--- config.mk ---
export PLATFORM = asap7
export DESIGN_NAME = xbus_grant_arb
export DESIGN_NICKNAME = d
export VERILOG_FILES = /design/src/rtl/xbus_grant_arb.sv
export SDC_FILE = /design/constraint.sdc
export NUM_CORES = 1
export LEC_CHECK = 0
export ABC_AREA = 1
export BUFFER_PORTS_ARGS = -buffer_cell BUFx3_ASAP7_75t_R
export CAP_MARGIN = 0
export CELL_PAD_IN_SITES_DETAIL_PLACEMENT = 0
export CELL_PAD_IN_SITES_GLOBAL_PLACEMENT = 1
export CORE_MARGIN = 1.5
export CORE_UTILIZATION = 40
export CORNER = TC
export CTS_CLUSTER_DIAMETER = 8
export CTS_CLUSTER_SIZE = 25
export DETAILED_ROUTE_END_ITERATION = 12
export PLACE_DENSITY_LB_ADDON = 0.1
export SYNTH_ARGS = -nofsm -noshare
export SYNTH_HDL_FRONTEND = slang
export SYNTH_SLANG_ARGS = --single-unit
--- constraint.sdc ---
# times in ps, capacitances in fF
create_clock -name clk -period 269 [get_ports clk]
set_input_delay 26.9 -clock clk [delete_from_list [all_inputs] [get_ports clk]]
set_output_delay 26.9 -clock clk [all_outputs]
set_load 10 [all_outputs]
--- src/rtl/xbus_grant_arb.sv ---
// xbus_grant_arb: four-way round-robin bus arbiter with a dead turnaround
// cycle between owners and active-low one-hot grant strobes.
//
// Optional feature macro: XBUS_ARB_TIMEOUT_EN
//   defined   -> hold counter revokes a grant after MAX_HOLD+1 cycles,
//                pulses timeout and locks the offender out until it
//                drops its request.
//   undefined -> no counter / lockout; timeout is tied low.
//
// Ports:
//   clk       in   system clock, all state changes on rising edge
//   reset     in   asynchronous active-high reset
//   en        in   gate for new grants (existing grant unaffected)
//   req[3:0]  in   level requests, held high while owning
//   grant_n   out  active-low one-hot grant, all high when none
//   sel       out  binary index of current/last owner
//   busy      out  high while a grant is held
//   timeout   out  one-cycle pulse on forced release
module xbus_grant_arb #(
    parameter int CNT_W    = 8,
    parameter int MAX_HOLD = 255
) (
    input  logic       clk,
    input  logic       reset,
    input  logic       en,
    input  logic [3:0] req,
    output logic [3:0] grant_n,
    output logic [1:0] sel,
    output logic       busy,
    output logic       timeout
);

    // Reject an out-of-range hold limit at elaboration time.
    if (MAX_HOLD < 1 || MAX_HOLD > (2 ** CNT_W) - 1) begin : g_bad_hold
        $error("xbus_grant_arb: MAX_HOLD out of range for CNT_W");
    end

    typedef enum logic [1:0] {
        IDLE  = 2'd0,
        GRANT = 2'd1,
        TURN  = 2'd2
    } state_t;

    state_t     state_q, state_d;
    logic [3:0] grant_n_q, grant_n_d;
    // sel_q doubles as the round-robin last-owner pointer: it is loaded
    // with the winner on every grant and holds through TURN/IDLE.
    logic [1:0] sel_q, sel_d;
    logic       busy_q, busy_d;

    logic [3:0] elig;
    logic [1:0] win;
    logic [1:0] cand;
    logic       win_vld;

`ifdef XBUS_ARB_TIMEOUT_EN
    logic [CNT_W-1:0] cnt_q, cnt_d;
    logic [3:0]       lock_q, lock_d;
    logic [3:0]       lock_set;
    logic             timeout_q, timeout_d;
    logic             hold_hit;

    localparam logic [CNT_W-1:0] HOLD_LIM = CNT_W'(MAX_HOLD);

    assign hold_hit = (cnt_q == HOLD_LIM);
    assign elig     = req & ~lock_q;
`else
    assign elig     = req;
`endif

    // Search upward from last owner + 1; the last owner is visited
    // last (k = 4 wraps back onto sel_q), giving it lowest priority.
    always_comb begin
        win     = sel_q;
        win_vld = 1'b0;
        cand    = sel_q;
        for (int k = 1; k <= 4; k++) begin
            cand = sel_q + 2'(k);
            if (!win_vld && elig[cand]) begin
                win     = cand;
                win_vld = 1'b1;
            end
        end
    end

    always_comb begin
        state_d   = state_q;
        grant_n_d = grant_n_q;
        sel_d     = sel_q;
        busy_d    = busy_q;
`ifdef XBUS_ARB_TIMEOUT_EN
        cnt_d     = cnt_q;
        timeout_d = 1'b0;
        lock_set  = 4'b0000;
`endif
        unique case (state_q)
            IDLE: begin
                if (en && win_vld) begin
                    state_d   = GRANT;
                    grant_n_d = ~(4'b0001 << win);
                    sel_d     = win;
                    busy_d    = 1'b1;
`ifdef XBUS_ARB_TIMEOUT_EN
                    cnt_d     = '0;
`endif
                end
            end
            GRANT: begin
                // A normal release wins over a hold limit hit on
                // the same edge.
                if (!req[sel_q]) begin
                    state_d   = TURN;
                    grant_n_d = 4'b1111;
                    busy_d    = 1'b0;
                end
`ifdef XBUS_ARB_TIMEOUT_EN
                else if (hold_hit) begin
                    state_d         = TURN;
                    grant_n_d       = 4'b1111;
                    busy_d          = 1'b0;
                    timeout_d       = 1'b1;
                    lock_set[sel_q] = 1'b1;
                end else if (cnt_q != {CNT_W{1'b1}}) begin
                    cnt_d = cnt_q + 1'b1;
                end
`endif
            end
            TURN: begin
                state_d = IDLE;
            end
            default: begin
                state_d   = IDLE;
                grant_n_d = 4'b1111;
                busy_d    = 1'b0;
            end
        endcase
    end

`ifdef XBUS_ARB_TIMEOUT_EN
    // A lock is released once its requester is seen idle; a fresh
    // revoke on the same edge still sets it (its req is high then).
    assign lock_d = (lock_q & req) | lock_set;
`endif

    always_ff @(posedge clk or posedge reset) begin
        if (reset) begin
            state_q   <= IDLE;
            grant_n_q <= 4'b1111;
            sel_q     <= 2'd3;
            busy_q    <= 1'b0;
        end else begin
            state_q   <= state_d;
            grant_n_q <= grant_n_d;
            sel_q     <= sel_d;
            busy_q    <= busy_d;
        end
    end

`ifdef XBUS_ARB_TIMEOUT_EN
    always_ff @(posedge clk or posedge reset) begin
        if (reset) begin
            cnt_q     <= '0;
            lock_q    <= 4'b0000;
            timeout_q <= 1'b0;
        end else begin
            cnt_q     <= cnt_d;
            lock_q    <= lock_d;
            timeout_q <= timeout_d;
        end
    end

    assign timeout = timeout_q;
`else
    assign timeout = 1'b0;
`endif

    assign grant_n = grant_n_q;
    assign sel     = sel_q;
    assign busy    = busy_q;

endmodule
==> results of run 1 <==
through the flow:
| stage | setup TNS (ps) | power, mW | util, % | instances | setup WS [ps] |
|---|---|---|---|---|---|
| global route | -156.9 | 0.6158 | 60.52 | 197 | -25.60 |
| floorplan | -36.62 | 0.4356 | - | 120 | -6.835 |
| CTS | -86.05 | 0.5809 | 59.29 | 194 | -15.74 |
| global placement | -98.17 | 0.5372 | 57.41 | 188 | -18.95 |
| detailed placement | -105.9 | 0.5389 | 57.41 | 188 | -22.44 |
| finish | -76.55 | 0.5909 | 60.52 | 197 | -14.22 |
registers in the layout, summed over array words and instances (netlist names):
signal,cells
busy,1
grant_n,4
sel,2
state_q,2
synth_stat cells:
library cell / count
AND2x2: 7
AND3x1: 1
AND4x1: 1
AO21x1: 2
AO21x2: 1
AOI21x1: 11
BUFx12f: 1
BUFx2: 1
BUFx4f: 1
BUFx6f: 1
DFFASRHQNx1: 9
INVx1: 14
INVx2: 2
INVx3: 1
INVx5: 1
NAND2x1: 29
NAND2x2: 7
NAND3x1: 2
NOR2x1: 6
NOR2x2: 3
OAI21x1: 7
TIEHIx1: 1
TIELOx1: 1
XOR2x1: 1
XOR2x2: 1
per-layer routing:
metal / vias up / GRT usage (%) / wire, um
M1: 415 / - / -
M2: 511 / 9.296 / 102
M3: 33 / 8.006 / 116
M4: 9 / 1.489 / 11
M5: 0 / 1.039 / 8
M6: 0 / 0 / 0
M7: - / 0 / 0
area by class of cell:
type	count	area, um2	area share (%)
multi-input cells	79	8.938	47.78
inverters	18	0.9331	4.988
repair buffers	37	3.528	18.86
clock buffers	4	0.2916	1.559
well taps	40	1.166	6.235
flip-flops and latches	9	3.412	18.24
tie cells	10	0.4374	2.338
where the power goes:
part | leakage, nW | switching [mW] | internal, mW
logic | 12.6 | 0.287 | 0.206
registers | 1.68 | 0.00891 | 0.0610
clock network | 0.273 | 0.0136 | 0.0150
total | 14.5 | 0.309 | 0.282
kinds of logic after synthesis:
family	synth area share [%]
other cells	0.6550
xor+xnor	2.511
simple gates	42.25
compound gates	17.79
flops	25.55
buf+inv	11.24
path summary, 6_finish.rpt:
path / startpoint / slack (ps) / to / cells past startpoint
setup reg to reg: sel[0]$_DFFE_PP1P_ / -14 / grant_n[0]$_DFFE_PP1P_ / 10
setup / recovery: sel[0]$_DFFE_PP1P_ / -14 / grant_n[0]$_DFFE_PP1P_ / 10
max in group asynchronous: reset / 215 / grant_n[1]$_DFFE_PP1P_ / 2
hold / removal: reset / 3 / state_q[0]$_DFFE_PP0P_ / 2
hold reg to reg: grant_n[3]$_DFFE_PP1P_ / 70 / grant_n[3]$_DFFE_PP1P_ / 2
min in group clk: en / 63 / busy$_DFFE_PP0P_ / 6
timing repair:
action	4_1_cts	5_1_grt
resized for setup	2	2
setup buffers	2	3
setup endpoints to repair	7	7
pin swaps	7	6
==> metrics, run 1 <==
top area cells in the synthesized netlist=DFFASRHQNx1 26%, NAND2x1 19%, AOI21x1 9.6%, NAND2x2 7.6%, OAI21x1 6.1%; leading cell types in the layout, fill and taps excluded=32 x BUFx3, 19 x NAND2x1, 17 x NAND2x2; crit path setup slack, layout=-14.22 ps; WL final=238 um; Post-Synthesis Cells=112; drt pass-1 iters=2; Total Die Area=77.05 um2; Max Cap Viol=0; largest net degree at the start of global routing=10; crit path launch type=flip-flop; element type at the critical path end=flip-flop; hold slack final=3.007 ps; final std cell area, no fill=18.71 um2; CP peak stage delay=61 ps; TritonCTS clock tree=done; critical path buffer and inverter count=3; number of antenna-violating nets in the routed design=0; biggest fanout along the worst timing path=8; most area-hungry cell type in the Yosys netlist=DFFASRHQNx1; core region area=30.91 um2; minimum clock period after layout=283.2 ps; category of cells accounting for the largest share of critical-path delay=simple AND/OR/NAND/NOR gates; number of synthesized register bits=9; antenna diode count=0; mapped cell area=13.36 um2; overall die width=8.778 um; final clock period utilization by the worst path=105.3%; count of buffers inserted at the top-level ports=13; via density per instance=4.914; layout overhead on the synthesized area=40.07%; Vert. Die Dim=8.778 um; clock latency of the later-clocked register in the worst-skew pair=38 ps; cell area after placement=17.74 um2; total I/O pin count=15; Slowest-stage cell, CP=DFFASRHQNx1; worst slew slack as a fraction of its limit=70.37%; CTS Root Cell=BUFx2; number of H-tree branching levels=1; total via count after detailed routing=968; power density relative to cell area=31590 nW/um2; Initial Utilization=43.21%; Total Nets Final=165; maximum resistive drop on vdd=0.01495 V; static power due to leakage=14.51 nW; overall fraction of global-route tracks in use=4.082%; clock buffer depth=2; Max Fclk=3.531 GHz; via count of the first global-routing pass=929; # fillers=175; most common cell after layout, fill and taps aside=BUFx3; detailed-placement wirelength estimate=208 um; Netlist cell types=25; placer congestion estimate=0.4776; area share of the leading cell type in the synthesized netlist=25.55%; transition time of the tightest slew-check pin=94.80 ps; post-synthesis area per instance=0.1192 um2; number of placement rows=20; Seq/Total Area, Yosys=25.55%; number of warnings reported in the yosys synthesis log=1; Post-CTS Hold Fix Bufs=0; TritonCTS buffer count=3; failing checks=setup timing; status=finished with violations; RSZ-0062 raised after global routing=yes; final hold violation count=0; clock-pin slew on the worst setup and hold paths=18 ps; Sinks on Clock Net=9; worst min path class=in -> async; wire length per cell=1.208 um; Post-route DRC=0; Critical Path, Cell by Cell=BUFx6f -> XOR2x2 -> INVx3 -> NOR2x2 -> NOR2x2 -> NAND2x2 -> INVx2 -> NAND2x2 -> AOI21x1 -> AOI21x1; global-route wire length before repair=416 um; first-iteration detailed-routing DRC count=11; Fin Clk Skew=2.009 ps; ratio of cells with drive above 1 in the final layout=47.13%; startpoint-to-endpoint class of the critical path=reg -> reg; crit path DAT=304 ps; final setup violation count=7; required time at the endpoint of the critical path=290 ps; final count of pins violating max slew=0; global route total overflow=0
Power figures use the tool's default switching activity.
==> run 2: changes to the inputs <==
==> constraint.sdc (replaced) <==
# times in ps, capacitances in fF
create_clock -name clk -period 269 [get_ports clk]
set_input_delay 26.9 -clock clk [delete_from_list [all_inputs] [get_ports clk]]
set_output_delay 26.9 -clock clk [all_outputs]
set_load 0.5 [all_outputs]
==> metrics, run 2 (synthesis results as in run 1) <==
biggest fanout along the worst timing path=10; startpoint-to-endpoint class of the critical path=reg -> reg; Sinks on Clock Net=9; Sum Neg Setup Slack=-82.60 ps; Total Die Area=77.05 um2; final hold violation count=0; post-layout power=0.5164 mW; layout overhead on the synthesized area=32.86%; clock-pin slew on the worst setup and hold paths=18 ps; transition time of the tightest slew-check pin=93.60 ps; final clock period utilization by the worst path=106.7%; largest net degree at the start of global routing=11; RSZ-0062 raised after global routing=yes; Post-route DRC=0; TritonCTS buffer count=3; via count of the first global-routing pass=947; failing checks=setup timing; worst slew slack as a fraction of its limit=70.75%; hold slack final=3.469 ps; core region area=30.91 um2; clock latency of the later-clocked register in the worst-skew pair=39 ps; detailed-placement wirelength estimate=203.6 um; number of antenna-violating nets in the routed design=0; overall fraction of global-route tracks in use=4.055%; crit path DAT=308 ps; minimum clock period after layout=287.0 ps; Vert. Die Dim=8.778 um; Total Nets Final=161; global route total overflow=0; antenna diode count=0; Max Fclk=3.485 GHz; crit path launch type=flip-flop; Core Util, Final=57.41%; global-route wire length before repair=412 um; clock buffer depth=2; leading cell types in the layout, fill and taps excluded=30 x BUFx3, 27 x NAND2x1, 14 x INVx1; number of H-tree branching levels=1; static power due to leakage=13.23 nW; element type at the critical path end=flip-flop; maximum resistive drop on vdd=0.01504 V; final setup violation count=7; pre-CTS setup slack=-21.44 ps; number of placement rows=20; Fin Clk Skew=2.610 ps; total I/O pin count=15; crit path setup slack, layout=-17.96 ps; TritonCTS clock tree=done; required time at the endpoint of the critical path=290 ps; Post-CTS Hold Fix Bufs=0; via density per instance=5.067; WL final=239 um; worst min path class=in -> async; ratio of cells with drive above 1 in the final layout=40.52%; placer congestion estimate=0.4706; CTS Root Cell=BUFx2; first-iteration detailed-routing DRC count=20; status=finished with violations; Largest register FFs=4; power density relative to cell area=29100 nW/um2; most common cell after layout, fill and taps aside=BUFx3; # fillers=196; Max Cap Viol=0; Initial Utilization=43.21%; drt pass-1 iters=2; final count of pins violating max slew=0; wire length per cell=1.238 um; overall die width=8.778 um; total via count after detailed routing=978; count of buffers inserted at the top-level ports=13
## run 2: power by group
part / internal [mW] / total, mW / switching, mW / leakage (nW)
registers: 0.0610 / 0.0699 / 0.00883 / 1.68
clock network: 0.0150 / 0.0284 / 0.0134 / 0.273
logic: 0.181 / 0.418 / 0.237 / 11.3
total: 0.257 / 0.516 / 0.260 / 13.2
## run 2: area by class of cell
cell class / count / area, um2 / share of cell area [%]
inverter: 18 / 0.9040 / 5.094
sequential: 9 / 3.412 / 19.23
tie: 10 / 0.4374 / 2.465
tap: 40 / 1.166 / 6.574
clock buffer: 4 / 0.2916 / 1.643
multi-input combinational: 80 / 8.617 / 48.56
timing repair buffer: 32 / 2.916 / 16.43
## run 2: critical path, stage by stage, from the launching register on
cell and delay, ps:
DFFASRHQNx1 61, BUFx6f 28, XOR2x2 43, INVx3 15
NOR2x2 17, NOR2x2 20, NAND2x2 15, XOR2x1 30
NOR2x1 22, AOI21x1 15
## run 2: repair_timing
action	in CTS	in global routing
endpoints found under the setup margin	7	7
pin swaps	2	3
setup buffers	1	3
gates resized for setup	0	1
gates cloned	1	0
## run 2: worst paths after layout
kind                                              from                     end  slack [ps]  cells after the start
worst max register to register      sel[0]$_DFFE_PP1P_  grant_n[0]$_DFFE_PP1P_         -18                      9
worst max-delay path                sel[0]$_DFFE_PP1P_  grant_n[0]$_DFFE_PP1P_         -18                      9
worst min register to register  grant_n[3]$_DFFE_PP1P_  grant_n[3]$_DFFE_PP1P_          71                      2
worst min-delay path                             reset        busy$_DFFE_PP0P_           3                      2
min in group clk                                    en  state_q[0]$_DFFE_PP0P_          62                      6
max in group asynchronous                        reset      sel[0]$_DFFE_PP1P_         215                      2
## run 2: per-layer routing
metal,GRT usage (%),wire length (um)
M5,1.203,8
M3,7.481,105
M6,0,0
M2,9.441,109
M7,0,0
M4,1.702,15
## run 2: through the flow
stage               area, um2  cells
finish                  17.74    193
global route            17.74    193
CTS                     17.36    190
detailed placement      16.90    184
global placement        16.90    184
floorplan               13.85    120
